--- src/rtl/fighter_pkg.sv ---
// Shared fighter game-logic definitions: facing FSM encodings and screen defaults.
// Other game-logic blocks import this package too.
package fighter_pkg;

   localparam int COORD_W_DEF  = 7;
   localparam int GROUND_Y_DEF = 50;

   typedef logic [1:0] facing_state_t;

   localparam facing_state_t ST_NORMAL    = 2'd0;
   localparam facing_state_t ST_PEND_SWAP = 2'd1;
   localparam facing_state_t ST_SWAPPED   = 2'd2;
   localparam facing_state_t ST_PEND_NORM = 2'd3;

   function automatic logic is_pend(input facing_state_t s);
      return (s == ST_PEND_SWAP) || (s == ST_PEND_NORM);
   endfunction

   // Sprite1 keeps its old facing until a PEND state completes.
   function automatic logic faces_right(input facing_state_t s);
      return (s == ST_NORMAL) || (s == ST_PEND_SWAP);
   endfunction

endpackage

--- src/rtl/facing_controller_if.sv ---
// Bundle between movement/physics and the facing controller.
// The master is the game-logic side; the slave is the facing controller.
interface facing_controller_if import fighter_pkg::*; #(
   parameter int COORD_W = COORD_W_DEF
) ();

   logic               frame_tick;
   logic [COORD_W-1:0] sprite1_x;
   logic [COORD_W-1:0] sprite2_x;
   logic [COORD_W-1:0] sprite1_y;
   logic [COORD_W-1:0] sprite2_y;
   logic               sprite1_lock;
   logic               sprite2_lock;
   logic               sprite1_facing_right;
   logic               sprite2_facing_right;
   logic               turn_pulse;
   logic               turn_pending;

   modport master (
      output frame_tick, sprite1_x, sprite2_x, sprite1_y, sprite2_y,
             sprite1_lock, sprite2_lock,
      input  sprite1_facing_right, sprite2_facing_right, turn_pulse, turn_pending
   );

   modport slave (
      input  frame_tick, sprite1_x, sprite2_x, sprite1_y, sprite2_y,
             sprite1_lock, sprite2_lock,
      output sprite1_facing_right, sprite2_facing_right, turn_pulse, turn_pending
   );

endinterface

--- src/rtl/facing_turn_timer.sv ---
// Frame counter shared by both PEND states; done flags the last frame before a turn.
// Counts only on tick, clears on demand, and saturates instead of wrapping.
module facing_turn_timer #(
   parameter int TURN_DELAY = 4
) (
   input  logic clk,
   input  logic rst_n,
   input  logic clear,
   input  logic tick,
   output logic done
);

   localparam int CNT_W = $clog2(TURN_DELAY + 1);
   localparam logic [CNT_W-1:0] CNT_MAX  = CNT_W'(TURN_DELAY);
   localparam logic [CNT_W-1:0] CNT_LAST = CNT_W'(TURN_DELAY - 1);

   logic [CNT_W-1:0] count_q;
   logic [CNT_W-1:0] count_d;

   always_comb begin
      count_d = count_q;
      if (clear) begin
         count_d = '0;
      end else if (tick && (count_q != CNT_MAX)) begin
         count_d = count_q + 1'b1;
      end
   end

   always_ff @(posedge clk or negedge rst_n) begin
      if (!rst_n) begin
         count_q <= '0;
      end else begin
         count_q <= count_d;
      end
   end

   assign done = (count_q == CNT_LAST);

endmodule

--- src/rtl/facing_controller.sv ---
// Registered facing decision for both fighters, with a deadband, a frame-counted
// turn delay, and a turn lock while either fighter is airborne or attacking.
module facing_controller import fighter_pkg::*; #(
   parameter int COORD_W    = COORD_W_DEF,
   parameter int DEADBAND   = 2,
   parameter int TURN_DELAY = 4,
   parameter int GROUND_Y   = GROUND_Y_DEF
) (
   input  logic               clk,
   input  logic               rst_n,
   facing_controller_if.slave bus
);

   localparam logic signed [COORD_W:0] DB_S   = (COORD_W+1)'(DEADBAND);
   localparam logic [COORD_W-1:0]      GROUND = COORD_W'(GROUND_Y);

   logic signed [COORD_W:0] diff;
   logic signed [COORD_W:0] neg_diff;
   logic                    want_swap;
   logic                    want_norm;
   logic                    blocked;

   facing_state_t state_q;
   facing_state_t state_d;
   logic          facing_q;
   logic          facing_d;
   logic          pulse_q;
   logic          pulse_d;
   logic          pending_q;
   logic          pending_d;

   logic timer_clear;
   logic timer_tick;
   logic timer_done;

   // Zero-extended subtraction keeps 0 and max-coordinate as ordinary values.
   assign diff      = $signed({1'b0, bus.sprite1_x} - {1'b0, bus.sprite2_x});
   assign neg_diff  = -diff;
   assign want_swap = diff > DB_S;
   assign want_norm = neg_diff > DB_S;
   assign blocked   = bus.sprite1_lock | bus.sprite2_lock |
                      (bus.sprite1_y < GROUND) | (bus.sprite2_y < GROUND);

   facing_turn_timer #(
      .TURN_DELAY (TURN_DELAY)
   ) u_timer (
      .clk   (clk),
      .rst_n (rst_n),
      .clear (timer_clear),
      .tick  (timer_tick),
      .done  (timer_done)
   );

   // Cancel is checked before the final tick so a same-cycle cancel wins.
   always_comb begin
      state_d     = state_q;
      timer_clear = 1'b1;
      timer_tick  = 1'b0;
      case (state_q)
         ST_NORMAL: begin
            if (want_swap && !blocked) state_d = ST_PEND_SWAP;
         end
         ST_PEND_SWAP: begin
            if (!want_swap || blocked) begin
               state_d = ST_NORMAL;
            end else begin
               timer_clear = 1'b0;
               timer_tick  = bus.frame_tick;
               if (bus.frame_tick && timer_done) begin
                  state_d     = ST_SWAPPED;
                  timer_clear = 1'b1;
               end
            end
         end
         ST_SWAPPED: begin
            if (want_norm && !blocked) state_d = ST_PEND_NORM;
         end
         ST_PEND_NORM: begin
            if (!want_norm || blocked) begin
               state_d = ST_SWAPPED;
            end else begin
               timer_clear = 1'b0;
               timer_tick  = bus.frame_tick;
               if (bus.frame_tick && timer_done) begin
                  state_d     = ST_NORMAL;
                  timer_clear = 1'b1;
               end
            end
         end
         default: state_d = ST_NORMAL;
      endcase
   end

   always_comb begin
      facing_d  = faces_right(state_d);
      pulse_d   = facing_d != facing_q;
      pending_d = is_pend(state_d);
   end

   always_ff @(posedge clk or negedge rst_n) begin
      if (!rst_n) begin
         state_q   <= ST_NORMAL;
         facing_q  <= 1'b1;
         pulse_q   <= 1'b0;
         pending_q <= 1'b0;
      end else begin
         state_q   <= state_d;
         facing_q  <= facing_d;
         pulse_q   <= pulse_d;
         pending_q <= pending_d;
      end
   end

   assign bus.sprite1_facing_right = facing_q;
   assign bus.sprite2_facing_right = ~facing_q;
   assign bus.turn_pulse           = pulse_q;
   assign bus.turn_pending         = pending_q;

endmodule
--- src/flat_wrapper.sv ---
// flat-port wrapper written by rule: the top's interface ports become plain ports
module facing_controller_flat import fighter_pkg::*;
#(
   parameter int COORD_W    = COORD_W_DEF,
   parameter int DEADBAND   = 2,
   parameter int TURN_DELAY = 4,
   parameter int GROUND_Y   = GROUND_Y_DEF
)
  (clk, rst_n, bus_frame_tick, bus_sprite1_x, bus_sprite2_x, bus_sprite1_y, bus_sprite2_y, bus_sprite1_lock, bus_sprite2_lock, bus_sprite1_facing_right, bus_sprite2_facing_right, bus_turn_pulse, bus_turn_pending);
  facing_controller_if #(.COORD_W(COORD_W)) bus_i ();
  input  logic clk;
  input  logic rst_n;
  input wire logic [$bits(bus_i.frame_tick)-1:0] bus_frame_tick;
  input wire logic [$bits(bus_i.sprite1_x)-1:0] bus_sprite1_x;
  input wire logic [$bits(bus_i.sprite2_x)-1:0] bus_sprite2_x;
  input wire logic [$bits(bus_i.sprite1_y)-1:0] bus_sprite1_y;
  input wire logic [$bits(bus_i.sprite2_y)-1:0] bus_sprite2_y;
  input wire logic [$bits(bus_i.sprite1_lock)-1:0] bus_sprite1_lock;
  input wire logic [$bits(bus_i.sprite2_lock)-1:0] bus_sprite2_lock;
  output wire logic [$bits(bus_i.sprite1_facing_right)-1:0] bus_sprite1_facing_right;
  output wire logic [$bits(bus_i.sprite2_facing_right)-1:0] bus_sprite2_facing_right;
  output wire logic [$bits(bus_i.turn_pulse)-1:0] bus_turn_pulse;
  output wire logic [$bits(bus_i.turn_pending)-1:0] bus_turn_pending;
  assign bus_i.frame_tick = bus_frame_tick;
  assign bus_i.sprite1_x = bus_sprite1_x;
  assign bus_i.sprite2_x = bus_sprite2_x;
  assign bus_i.sprite1_y = bus_sprite1_y;
  assign bus_i.sprite2_y = bus_sprite2_y;
  assign bus_i.sprite1_lock = bus_sprite1_lock;
  assign bus_i.sprite2_lock = bus_sprite2_lock;
  assign bus_sprite1_facing_right = bus_i.sprite1_facing_right;
  assign bus_sprite2_facing_right = bus_i.sprite2_facing_right;
  assign bus_turn_pulse = bus_i.turn_pulse;
  assign bus_turn_pending = bus_i.turn_pending;
  facing_controller #(.COORD_W(COORD_W), .DEADBAND(DEADBAND), .TURN_DELAY(TURN_DELAY), .GROUND_Y(GROUND_Y)) u_core (.clk(clk), .rst_n(rst_n), .bus(bus_i));
endmodule
--- config.mk ---
export PLATFORM = ihp-sg13g2
export DESIGN_NAME = facing_controller_flat
export DESIGN_NICKNAME = d
export VERILOG_FILES = /design/src/rtl/fighter_pkg.sv /design/src/rtl/facing_controller_if.sv /design/src/rtl/facing_turn_timer.sv /design/src/rtl/facing_controller.sv /design/src/flat_wrapper.sv
export SDC_FILE = /design/constraint.sdc
export NUM_CORES = 1
export LEC_CHECK = 0
export BUFFER_PORTS_ARGS = -buffer_cell sg13g2_buf_2
export CAP_MARGIN = 25
export CELL_PAD_IN_SITES_DETAIL_PLACEMENT = 0
export CELL_PAD_IN_SITES_GLOBAL_PLACEMENT = 1
export CORE_UTILIZATION = 39
export CTS_BUF_LIST = sg13g2_buf_4
export CTS_CLUSTER_DIAMETER = 150
export DETAILED_ROUTE_END_ITERATION = 16
export GPL_TIMING_DRIVEN = 0
export PLACE_DENSITY_LB_ADDON = 0.15
export REMOVE_ABC_BUFFERS = 1
export SLEW_MARGIN = 20
export SYNTH_ARGS = -nofsm -noshare
export SYNTH_HDL_FRONTEND = slang
export SYNTH_HIERARCHICAL = 1
export SYNTH_SLANG_ARGS = --single-unit
export TNS_END_PERCENT = 50
--- constraint.sdc ---
create_clock -name clk -period 2.29 [get_ports clk]
set_input_delay 0.3435 -clock clk [delete_from_list [all_inputs] [get_ports clk]]
set_output_delay 0.3435 -clock clk [all_outputs]
set_load 0.01 [all_outputs]
Yosys cells after proc, flatten, opt, wreduce, memory -nomap -nowiden:

Cells that the tools add are included.

* word-level logic and storage cells: 54
* bits of input ports: 33
* register bits after elaboration: 8

* reductions and logical operators: 14
* multiplexer cells: 16
* bitwise gates (word level): 4
* equality and inequality tests: 8
* $add $sub $neg: 3
* magnitude comparators: 4

Operators by type and width (number)
* greater-than comparator 8 x 3 -> 1 bit (second input constant): 2
* less-than comparator 7 x 6 -> 1 bit (second input constant): 2
* two-way mux 2 bit: 6
* negator 8 bit: 1
* case mux 2 bit (4 select lines): 1
* subtractor 7 x 7 -> 8 bit: 1
* equality test 2 bit (second input constant): 3
* two-way mux 3 bit: 2
* two-way mux 1 bit: 5
* equality test 2 x 1 -> 1 bit (second input constant): 2
* logical AND 1 bit: 4
* logical NOT 2 bit: 2
* logical OR 1 bit: 4
* case mux 1 bit (2 select lines): 2
* adder 3 x 1 -> 3 bit (second input constant): 1
* equality test 3 x 2 -> 1 bit (second input constant): 1
* logical NOT 1 bit: 3
* != test 3 bit (second input constant): 1
* bitwise OR 1 bit: 3
* nonzero test 2 bit: 1
* != test 1 bit: 1
* NOT 1 bit: 1

Logic depth before layout (Yosys ltp):

Gate-level depths: netlist (run 1).

* word-level depth: 10
* mapped depth: 12
* mapped depth without buffers: 11

Modules after synthesis:

Netlist (run 1), hierarchy kept.

Modules (own cells, without submodules)
* facing_controller: area each 1516.8 µm², instances 1, cells each 142
* facing_turn_timer: area each 261.3 µm², instances 1, cells each 15

Worst setup path before layout (run 1):

OpenSTA, ideal clock, no wires.

* path type: input to register
* from: input bus_sprite1_x[1]
* to: register u_core.u_timer.count_q[2]
* buffers on the path: 1
* library setup time: 0.121 ns
* slack: 0.394 ns
* arrival time: 1.775 ns
* stages on the path: 12
* cells stage by stage: nor2b_2 -> o21ai_1 -> a221oi_1 -> buf_4 -> or3_1 -> nand4_1 -> a221oi_1 -> o21ai_1 -> nor3_1 -> nand3_1 -> xor2_1 -> nor2_1

* longest elaborated chain between the ends: 9
* elaborated cells on any way between the ends: 17
* those cells by class: add/sub: 2; order compare: 2; mux: 7; reduce/logical: 6

Ends and longest elaborated chain
* start, declared: RTL line flat_wrapper.sv:14 `input wire logic [$bits(bus_i.sprite1_x)-1:0] bus_sprite1_x;`
* subtractor 7 x 7 -> 8 bit (*): RTL line facing_controller.sv:37 `assign diff = $signed({1'b0, bus.sprite1_x} - {1'b0, bus.sprite2_x});`
* negator 8 bit: RTL line facing_controller.sv:38 `assign neg_diff = -diff;`
* greater-than comparator 8 x 3 -> 1 bit: RTL line facing_controller.sv:40 `assign want_norm = neg_diff > DB_S;`
* logical NOT 1 bit: RTL line facing_controller.sv:79 `if (!want_norm || blocked) begin`
* logical OR 1 bit: RTL line facing_controller.sv:79
* two-way mux 1 bit: RTL line facing_controller.sv:79
* case mux 1 bit (2 select lines) (*): RTL line facing_controller.sv:59 `case (state_q)`
* net u_core.timer_tick: RTL line facing_controller.sv:33 `logic timer_tick;`
* logical AND 1 bit (*): RTL line facing_turn_timer.sv:24 `end else if (tick && (count_q != CNT_MAX)) begin`
* nonzero test 2 bit (no source line) (*)
* end signal, assigned: RTL line facing_turn_timer.sv:33 `count_q <= count_d;`
* end, declared: RTL line facing_turn_timer.sv:17 `logic [CNT_W-1:0] count_q;`

The timed path passes the listed nets; every way through them passes the cells marked *.
A chain may end at the register's enable or synchronous reset.

Worst setup path in the final report (run 1):

Same ends and word-level chain as after synthesis.

==> results of run 1 <==
## where the power goes
| part | switching, mW | internal (mW) | total [mW] |
|---|---|---|---|
| Sequential | 0.000263 | 0.166 | 0.166 |
| Combinational | 0.0574 | 0.0504 | 0.108 |
| Clock | 0.0308 | 0.0492 | 0.0801 |
| Total | 0.0884 | 0.266 | 0.354 |
## metrics by stage
stage	setup WS (ns)	utilization	hold WS (ns)
2_1_floorplan	0.158	-	0.309
3_3_place_gp	-0.327	0.476	0.309
3_5_place_dp	-0.155	0.482	0.322
4_1_cts	0.00261	0.493	0.334
5_1_grt	-0.0394	0.503	0.370
6_report	0.227	0.503	0.336
## worst register-to-register path, stage delays in order, from the launching register on
cell,delay [ns]
dfrbpq_1,0.20
inv_1,0.08
a221oi_1,0.11
o21ai_1,0.14
nor3_2,0.15
nand3_1,0.13
xor2_1,0.11
nor2_1,0.05
## flip-flops by register name, summed over array words and instances, names as in the netlist
register	cells
u_core/bus.sprite1_facing_right	1
u_core/bus.turn_pulse	1
u_core/u_timer/count_q	3
u_core/state_q	2
## cell usage in the layout (no fill, tap or decap)
| cell type | Yosys | layout |
|---|---|---|
| buf_2 | 0 | 35 |
| nor2_1 | 20 | 20 |
| o21ai_1 | 18 | 18 |
| nand2b_1 | 13 | 13 |
| nand2_1 | 13 | 13 |
| nor2b_1 | 12 | 12 |
| a21oi_1 | 12 | 12 |
| inv_1 | 9 | 10 |
| a221oi_1 | 7 | 7 |
| dfrbpq_1 | 7 | 7 |
| buf_1 | 2 | 7 |
| and2_1 | 6 | 6 |
| nand3_1 | 5 | 5 |
| mux2_1 | 4 | 4 |
| buf_4 | 1 | 3 |
| or2_1 | 3 | 3 |
| xor2_1 | 3 | 3 |
| or3_1 | 3 | 3 |
| nor2b_2 | 2 | 2 |
| nand3b_1 | 2 | 2 |
| nor4_1 | 2 | 2 |
| nor3_1 | 3 | 2 |
| a22oi_1 | 2 | 2 |
| nand4_1 | 2 | 2 |
| nand2b_2 | 1 | 1 |
| a21o_1 | 1 | 1 |
| and4_1 | 1 | 1 |
| or4_1 | 1 | 1 |
| nor4_2 | 1 | 1 |
| xnor2_1 | 1 | 1 |
| nor3_2 | 0 | 1 |
## routing by layer
| layer | up-vias | share of wire | GRT usage |
|---|---|---|---|
| Metal3 | 18 | 0.44 | 0.0826 |
| Metal2 | 538 | 0.54 | 0.133 |
| Metal1 | 639 | - | - |
| Metal5 | - | 0.0045 | 0 |
| Metal4 | 2 | 0.011 | 0 |
## cell families after synthesis
group	after synthesis	synth area share
AND/OR/NAND/NOR	90	0.460
AO/OA/AOI/OAI	40	0.230
buffers and inverters	12	0.0439
flip-flops	7	0.193
XOR/XNOR	4	0.0327
multiplexers	4	0.0408
## final timing paths
path                                                              end                                      start
worst max-delay path            u_core/u_timer/count_q[2]$_DFFE_PN0P_                           bus_sprite1_x[1]
worst min-delay path                  u_core/bus.turn_pulse$_DFF_PN0_  u_core/bus.sprite1_facing_right$_DFF_PN1_
worst max register to register  u_core/u_timer/count_q[2]$_DFFE_PN0P_                u_core/state_q[1]$_DFF_PN0_
worst min register to register        u_core/bus.turn_pulse$_DFF_PN0_  u_core/bus.sprite1_facing_right$_DFF_PN1_
max in group asynchronous       u_core/u_timer/count_q[0]$_DFFE_PN0P_                                      rst_n
min in group asynchronous                 u_core/state_q[1]$_DFF_PN0_                                      rst_n
## repair_timing
action,CTS,global route
setup buffers,0,5
resized for setup,0,2
endpoints found under the setup margin,0,3
## area by class of cell
cell class,count,area share
Clock buffer,3,0.0200
Clock inverter,1,0.00250
Inverter,9,0.0225
Multi-Input combinational cell,138,0.628
Sequential cell,7,0.158
Timing Repair Buffer,42,0.169
==> results.md, run 1 <==
- Dominant synthesized flop cell: dfrbpq_1
- GP Congestion: 0.525
- Final ANT Viol Nets: 0
- Rows: 17
- Cell Chain, Critical Path: buf_2 > nor2b_2 > o21ai_1 > a221oi_1 > buf_2 > or3_1 > nand4_1 > a221oi_1 > o21ai_1 > nor3_2 > nand3_1 > xor2_1 > nor2_1
- Largest net degree at the start of global routing: 9
- Sequential fraction of the synthesis area: 0.193
- Reg area: 343 µm²
- Status: finished, final reports clean
- Pwr Total: 354 µW
- Levels on crit path: 13
- Core area: 4320 µm²
- Slew @ Worst Pin: 0.324 ns
- Die ar.: 10500 µm²
- Dpl hpwl: 3230 µm
- Critical Path Max Stage Delay: 0.23 ns
- Area of the multi-input gates: 1360 µm²
- Max-Cap Viols: 0
- Worst Path Max Fanout: 6
- Synth Instances: 157
- First-pass GRT wire length: 6420 µm
- Clock Path Buffers: 2
- Fillers: 281
- DRT iter0 DRCs: 57
- Vias in the first global route: 1159
- # diodes: 0
- CP endpoint kind: flip-flop
- Slew headroom: 0.871
- Clock buffer count from CTS: 3
- Metal2 Wirelength: 2140 µm
- WS Path Type: in -> reg
- Initial antenna violation count: 0
- Metal3 Routed Length: 1770 µm
- Post-route cell area: 2170 µm²
- Post-Layout Cell Count: 200
- Hold Vio Cnt, Final: 0
- Final Max Tran Viols: 0
- Avg WL per Cell: 19.9 µm
- Final setup fails: 0
- CP max-delay cell: a221oi_1
- Min-Delay Path Class: reg -> reg
- Final period util: 0.901
- Metal4 wire length: 45 µm
- Commonest cells post-synth: nor2_1 (20), o21ai_1 (18), nand2_1 (13), nand2b_1 (13)
- Maximum vdd drop: 0.000784 V
- Nets@finish: 234
- Clock skew: 0.00425 ns
- Register bit total from synthesis: 7
- CP Data Arrival Time: 2.11 ns
- Max-fanout violation count: 0
- Reg clk slew, reported paths: 0.04 ns
- IO buf count: 34
- # Taps: 0
- CP required: 2.34 ns
- Clock sinks: 7
- Hold path cells: 2
- Layout cell share with drive strength beyond 1: 0.215
- I/O pins: 37
- Syn_area_per_cell: 11.3 µm²
- CP Launch Type: primary input
- Bufs and invs on worst path: 2
- Placed Area: 2080 µm²
- Top cell type by total area after synthesis: dfrbpq_1
- Pre-Repair DR Iteration Count: 5
- Residual DRC: 0
- Die X: 103 µm
- Post-route minimum period: 2.06 ns
- Fmax: 485 MHz
- Total grt overflow: 0
- Number of vias per cell: 5.99
- Area delta synth->final: 22.2%
- Setup TNS: 0 ns
- CTS tree: built
- GRT Total Usage: 0.0522
- Leakage Power: 140 nW
- Top cells by area, synth: dfrbpq_1 (19%), o21ai_1 (9.2%), nor2_1 (8.2%)
- H-Tree Depth: 1
- Cell with the most instances after synthesis: nor2_1
- Via count: 1197
- CP delay by family, top: simple AND/OR/NAND/NOR gates
- Cts-stage hold buffer count: 0
- PD cells: 163 nW/µm²
- Netlist Area Pre-Place: 1780 µm²
- Flop2flop setup slack: 1.20 ns
- Synth unique cells: 29
- DRT Wirelength: 3970 µm
- Clk root buf: buf_4
- Die height: 103 µm
- Yosys Warn Count: 5
- R2r worst-path depth: 7
- Starting density of the core: 0.412
- Post-synth top area share: 0.193
- Dpl cells: 191
- Worst skew pair latency: 0.16 ns
Power figures use the tool's default switching activity.
==> run 2: changes to the inputs <==
ABC_AREA = 1   (was unset)
CORE_AREA = 18 18 81 84   (was unset)
CORE_UTILIZATION = unset   (was 39)
DIE_AREA = 0 0 99 102   (was unset)
clock period = 2.4 ns   (was 2.29 ns; I/O delays follow)
==> results.md, run 2 <==
- DRT Wirelength: 2300 µm (-42%)
- Leakage Power: 153 nW (+9.3%)
- Setup TNS: 0 ns (unchanged)
- Hold Vio Cnt, Final: 0 (unchanged)
- Cts-stage hold buffer count: 0 (unchanged)
- # Taps: 0 (unchanged)
- Vias in the first global route: 676 (-42%)
- Dominant synthesized flop cell: dfrbpq_1
- Synth Instances: 101 (-36%)
- # diodes: 0 (unchanged)
- CTS tree: built
- Total grt overflow: 0 (unchanged)
- Most common cell after layout, fill and taps aside: buf_2
- Sequential fraction of the synthesis area: 0.283 (+0.0896)
- Clock sinks: 7 (unchanged)
- Top reg by flops: u_core/u_timer/count_q
- GP Congestion: 0.470 (-11%)
- Avg WL per Cell: 16.6 µm (-17%)
- Clk root buf: buf_4
- Worst Path Max Fanout: 4 (-2)
- Cell with the most instances after synthesis: nand2_1
- Nets@finish: 173 (-26%)
- PD cells: 188 nW/µm² (+15%)
- Max-fanout violation count: 0 (unchanged)
- Min-Delay Path Class: reg -> reg
- Area delta synth->final: 29.4%
- DRT iter0 DRCs: 19 (-67%)
- Netlist Area Pre-Place: 1210 µm² (-32%)
- Layout cell share with drive strength beyond 1: 0.403 (+0.188)
- Largest register FFs: 3 (unchanged)
- Rows: 17 (unchanged)
- Dpl cells: 135 (-29%)
- Residual DRC: 0 (unchanged)
- Pre-Repair DR Iteration Count: 4 (-1)
- Die X: 99 µm (-3.4%)
- Metal3 Routed Length: 782 µm (-56%)
- GRT Total Usage: 0.0331 (-0.0191)
- IO buf count: 34 (unchanged)
- Core area: 4010 µm² (-7.1%)
- Post-route minimum period: 1.75 ns
- Starting density of the core: 0.303 (-0.109)
- Final period util: 0.728
- Reg clk slew, reported paths: 0.03 ns (about the same)
- Max-Cap Viols: 0 (unchanged)
- Final setup fails: 0 (unchanged)
- Slew headroom: 0.945 (+0.0744)
- Metal2 Wirelength: 1520 µm (-29%)
- Dpl hpwl: 2110 µm (-35%)
- Commonest cells post-synth: nand2_1 (16), inv_1 (12), nand2_2 (12)
- Via count: 634 (-47%)
- Die ar.: 10100 µm² (-3.9%)
- Number of vias per cell: 4.56 (-24%)
- CP endpoint kind: flip-flop
- WS Path Type: in -> reg
- First-pass GRT wire length: 3740 µm (-42%)
- Final Max Tran Viols: 0 (unchanged)
- Top cell type by total area after synthesis: dfrbpq_1
- Syn_area_per_cell: 12.0 µm² (+6.1%)
- Maximum vdd drop: 0.000495 V (-37%)
- RSZ-0062 raised after global routing: false
- Post-route cell area: 1570 µm² (-28%)
- Yosys Warn Count: 5 (unchanged)
- Post-synth top area share: 0.283 (+0.0896)
- Die height: 102 µm (-0.51%)
- Synth unique cells: 20 (-31%)
- Top cells by area, synth: dfrbpq_1 (28%), nand2_2 (11%), nand2_1 (9.6%)
- Register bit total from synthesis: 7 (unchanged)
- Slew @ Worst Pin: 0.138 ns (-0.187 ns)
- Largest net degree at the start of global routing: 8 (-1)
- Clock skew: 0.000182 ns (-0.00407 ns)
- Fmax: 572 MHz
- CP Data Arrival Time: 1.79 ns (-0.32 ns)
- H-Tree Depth: 1 (unchanged)
- Post-CTS Setup Bufs: 0 (unchanged)
- Final ANT Viol Nets: 0 (unchanged)
- Status: finished, final reports clean
- CP required: 2.44 ns (+0.10 ns)
- Initial antenna violation count: 0 (unchanged)
- CP Launch Type: primary input
- Clock Path Buffers: 2 (unchanged)
- I/O pins: 37 (unchanged)
- Placed Area: 1520 µm² (-27%)
- Clock buffer count from CTS: 3 (unchanged)
- Post-Layout Cell Count: 139 (-31%)
- Largest regs: u_core/u_timer/count_q: 3 flops, u_core/state_q: 2 flops
- Worst skew pair latency: 0.16 ns (about the same)
- PostCTS Resize Cnt: 0 (unchanged)
- Metal4 wire length: 3 µm (-93%)
- Commonest non-fill, non-tap cells in the layout: buf_2 (34), nand2_1 (16), inv_1 (13), nand2_2 (12), nand3_1 (9)
## run 2: cell types whose count changed after synthesis, sizes merged, moves of 5 or more
| cell | change |
|---|---|
| and2 | -6 |
| a221oi | -7 |
| nand2b | -9 |
| nor2 | -15 |
| inv | +6 |
| a21oi | -7 |
| nand2 | +15 |
| o21ai | -14 |
| nor2b | -8 |
| xnor2 | +5 |
## run 2: where the power goes
group	switching, mW	internal [mW]
Combinational	0.0321	0.0372
Clock	0.0252	0.0468
Sequential	0.000325	0.154
Total	0.0577	0.238
## run 2: worst paths after layout
path,from,cells past startpoint,slack [ns],end
setup reg to reg,u_core/state_q[1]$_DFF_PN0_,10,1.29,u_core/u_timer/count_q[2]$_DFFE_PN0P_
max in group asynchronous,rst_n,1,1.94,u_core/u_timer/count_q[2]$_DFFE_PN0P_
hold reg to reg,u_core/bus.sprite1_facing_right$_DFF_PN1_,2,0.31,u_core/bus.turn_pulse$_DFF_PN0_
min in group asynchronous,rst_n,1,0.44,u_core/bus.sprite1_facing_right$_DFF_PN1_
hold / removal,u_core/bus.sprite1_facing_right$_DFF_PN1_,2,0.31,u_core/bus.turn_pulse$_DFF_PN0_
setup / recovery,bus_sprite2_x[0],21,0.65,u_core/u_timer/count_q[2]$_DFFE_PN0P_
## run 2: stage by stage
step           worst slack (ns)  power (mW)  hold WS, ns  utilization
6_report                  0.653       0.295        0.306        0.392
5_1_grt                   0.450       0.312        0.335        0.392
4_1_cts                   0.638       0.298        0.312        0.392
3_5_place_dp              0.488       0.225        0.302        0.380
3_3_place_gp              0.533       0.224        0.297        0.380
2_1_floorplan             0.727       0.201        0.300            -
## run 2: logic make-up after synthesis
logic type	synth area share
and+or+nand+nor	0.451
AOI/OAI and AO/OA	0.0717
DFF	0.283
xor gates and xnor gates	0.120
buffers and inverters	0.0747
## run 2: final cells by class
type | instances | area, µm²
timing repair buffer | 34 | 308
sequential | 7 | 343
inverter | 15 | 90.7
clock buffer | 3 | 43.5
clock inverter | 1 | 5.44
fill | 284 | 2440
multi-input combinational | 79 | 780
## run 2: worst max-delay path, stage by stage
cell	delay [ns]
buf_2	0.07
inv_4	0.03
nor2_2	0.03
o21ai_1	0.13
nand2_1	0.08
nand2_2	0.05
nand2_2	0.05
nand2_2	0.05
nand2_2	0.05
nand2_2	0.04
nand2_2	0.05
nand2_2	0.04
nand2_2	0.07
a21oi_2	0.08
nand3_1	0.11
nand2_1	0.07
and3_1	0.16
nand3_1	0.12
nand2_1	0.05
nand2_1	0.05
nor2b_1	0.05
## run 2: per-layer routing
layer   part of all wire  GRT usage  vias up
Metal5                 0          0        -
Metal4            0.0013          0        0
Metal3              0.34     0.0453        2
Metal2              0.66     0.0917      233
Metal1                 -          -      399
==> run 3: changes to the inputs <==
clock period = 1.8 ns   (was 2.4 ns; I/O delays follow)
==> results.md, run 3 (synthesized netlist as in run 2, its figures left out) <==
- Most common cell on crit path: nand2_2
- Final Max Tran Viols: 0 (unchanged)
- Final period util: 0.886
- Levels on crit path: 21 (unchanged)
- Fmax: 627 MHz
- Total grt overflow: 0 (unchanged)
- Post-route minimum period: 1.59 ns
- Final ANT Viol Nets: 0 (unchanged)
- Hold Vio Cnt, Final: 0 (unchanged)
- Residual DRC: 0 (unchanged)
- CP max-delay cell: and3_2
- Largest register FFs: 3 (unchanged)
- WS Path Type: in -> reg
- Maximum vdd drop: 0.000657 V (+33%)
- Starting density of the core: 0.303 (unchanged)
- First-pass GRT wire length: 3740 µm (unchanged)
- Final setup fails: 0 (unchanged)
- GRT Total Usage: 0.0331 (unchanged)
- Number of vias per cell: 4.52 (-0.88%)
- CP endpoint kind: flip-flop
- Core Util, Final: 0.397 (+0.00543)
- H-Tree Depth: 1 (unchanged)
- Metal2 Wirelength: 1530 µm (+0.66%)
- Fillers: 282 (-0.70%)
- I/O pins: 37 (unchanged)
- Largest net degree at the start of global routing: 8 (unchanged)
- Via count: 642 (+1.3%)
- Worst Path Max Fanout: 4 (unchanged)
- Metal3 Routed Length: 792 µm (+1.3%)
- Commonest non-fill, non-tap cells in the layout: buf_2 (34), nand2_1 (16), inv_1 (13), nand2_2 (12), nand3_1 (9)
- # diodes: 0 (unchanged)
- Worst R2R Start: u_core/state_q[1]$_DFF_PN0_
- Bufs and invs on worst path: 3 (+1)
- Clock sinks: 7 (unchanged)
- RSZ-0062 raised after global routing: false
- Clk root buf: buf_4
- Clock skew: 0.000182 ns (unchanged)
- CP Launch Type: primary input
- Top reg by flops: u_core/u_timer/count_q
- CTS tree: built
- Clock buffer count from CTS: 3 (unchanged)
- R2r worst-path depth: 10 (unchanged)
- CP delay by family, top: simple AND/OR/NAND/NOR gates
- Pre-Repair DR Iteration Count: 4 (unchanged)
- Status: finished, final reports clean
- Cell Chain, Critical Path: buf_2 > inv_2 > nor2_2 > o21ai_1 > nand2_1 > nand2_2 > nand2_2 > nand2_2 > nand2_2 > nand2_2 > nand2_2 > nand2_2 > nand2_2 > a21oi_2 > nand3_1 > nand2_1 > and3_2 > nand3_1 > buf_1 > nand2_1 > a21oi_1
- Rows: 17 (unchanged)
- Slew @ Worst Pin: 0.138 ns (unchanged)
- Dpl cells: 135 (unchanged)
- Crit path launch: bus_sprite2_x[1]
- Pwr Total: 395 µW (+34%)
- Die ar.: 10100 µm² (unchanged)
- Leakage Power: 153 nW (-0.51%)
- Min-Delay Path Class: reg -> reg
- Die X: 99 µm (unchanged)
- Die height: 102 µm (unchanged)
- Avg WL per Cell: 16.3 µm (-1.4%)
- Core area: 4010 µm² (unchanged)
- Worst skew pair latency: 0.16 ns (about the same)
- Clock Path Buffers: 2 (unchanged)
- Post-Layout Cell Count: 142 (+2.2%)
- DP Worst Slack: -0.0221 ns (-0.510 ns)
- PD cells: 248 nW/µm² (+32%)
- Nets@finish: 176 (+1.7%)
- IO buf count: 34 (unchanged)
- Flop2flop setup slack: 0.72 ns (-0.57 ns)
- Hold Slack: 0.306 ns (-0.00000100 ns)
- Largest regs: u_core/u_timer/count_q: 3 flops, u_core/state_q: 2 flops
- Layout cell share with drive strength beyond 1: 0.401 (-0.00147)
- DRT Wirelength: 2320 µm (+0.74%)
- Metal4 wire length: 0 µm (-100%)
- CP required: 1.84 ns (-0.60 ns)
- CP Data Arrival Time: 1.63 ns (-0.16 ns)
- Max-fanout violation count: 0 (unchanged)
- Slew headroom: 0.945 (unchanged)
- Max-Cap Viols: 0 (unchanged)
- DRT iter0 DRCs: 15 (-4)
- GP Congestion: 0.470 (unchanged)
- Vias in the first global route: 676 (unchanged)
- Reg2reg end: u_core/u_timer/count_q[1]$_DFFE_PN0P_
- Setup crit end: u_core/u_timer/count_q[1]$_DFFE_PN0P_
- Critical Path Max Stage Delay: 0.16 ns (about the same)
- # Taps: 0 (unchanged)
- Dpl hpwl: 2110 µm (unchanged)
- Final worst setup slack: 0.206 ns (-0.447 ns)
- Most common cell after layout, fill and taps aside: buf_2
- Reg clk slew, reported paths: 0.03 ns (about the same)
- Area delta synth->final: 31.2%
- Initial antenna violation count: 0 (unchanged)
==> run 3: cell types whose count changed in the layout (fill, tap and decap cells not counted) <==
| cell | previous run | this run |
|---|---|---|
| buf_1 | 0 | 3 |
| and3_1 | 2 | 1 |
| and3_2 | 0 | 1 |
==> run 3: worst register-to-register path: stages (launching register included) <==
cell and delay (ns):
dfrbpq_1 0.17, inv_1 0.05, nor2_1 0.06, and3_1 0.14, nand2_1 0.07, nand2_1 0.06, and3_2 0.16, nand3_1 0.10
buf_1 0.09, nand2_1 0.03, a21oi_1 0.03
==> run 3: where the power goes <==
| group | switching (mW) | total (mW) | internal, mW |
|---|---|---|---|
| combinational | 0.0430 | 0.0932 | 0.0501 |
| clock | 0.0336 | 0.0961 | 0.0624 |
| sequential | 0.000435 | 0.205 | 0.205 |
==> run 3: repair_timing <==
action	4_1_cts	5_1_grt
endpoints found under the setup margin	0	1
setup buffers	0	3
hold buffers	0	0
resized for setup	0	1
==> run 3: routing by layer <==
metal   global-route usage  share of wire
Metal2              0.0917           0.66
Metal3              0.0453           0.34
Metal4                   0              0
Metal5                   0              0
==> run 3: final cells by class <==
| cell class | instances | area, µm² | share of cell area |
|---|---|---|---|
| multi-input combinational | 79 | 780 | 0.490 |
| sequential | 7 | 343 | 0.215 |
| timing repair buffer | 37 | 330 | 0.207 |
| inverter | 15 | 90.7 | 0.0569 |
| clock buffer | 3 | 43.5 | 0.0273 |
| clock inverter | 1 | 5.44 | 0.00342 |
==> run 3: worst min path at each step <==
stage,startpoint,endpoint,depth (start not counted)
after floorplan,u_core/u_timer/count_q[1]$_DFFE_PN0P_,u_core/u_timer/count_q[1]$_DFFE_PN0P_,2
after detailed placement,u_core/bus.sprite1_facing_right$_DFF_PN1_,u_core/bus.turn_pulse$_DFF_PN0_,2
after global routing,u_core/bus.sprite1_facing_right$_DFF_PN1_,u_core/bus.turn_pulse$_DFF_PN0_,2
after global placement,u_core/bus.sprite1_facing_right$_DFF_PN1_,u_core/bus.turn_pulse$_DFF_PN0_,2
final,u_core/bus.sprite1_facing_right$_DFF_PN1_,u_core/bus.turn_pulse$_DFF_PN0_,2
after CTS,u_core/bus.sprite1_facing_right$_DFF_PN1_,u_core/bus.turn_pulse$_DFF_PN0_,2
==> run 3: stage by stage <==
| step | TNS (ns) | area [µm²] |
|---|---|---|
| floorplan | 0 | 1210 |
| finish | 0 | 1590 |
| detailed placement | -0.0221 | 1520 |
| CTS | 0 | 1570 |
| global route | 0 | 1590 |
| global placement | 0 | 1520 |
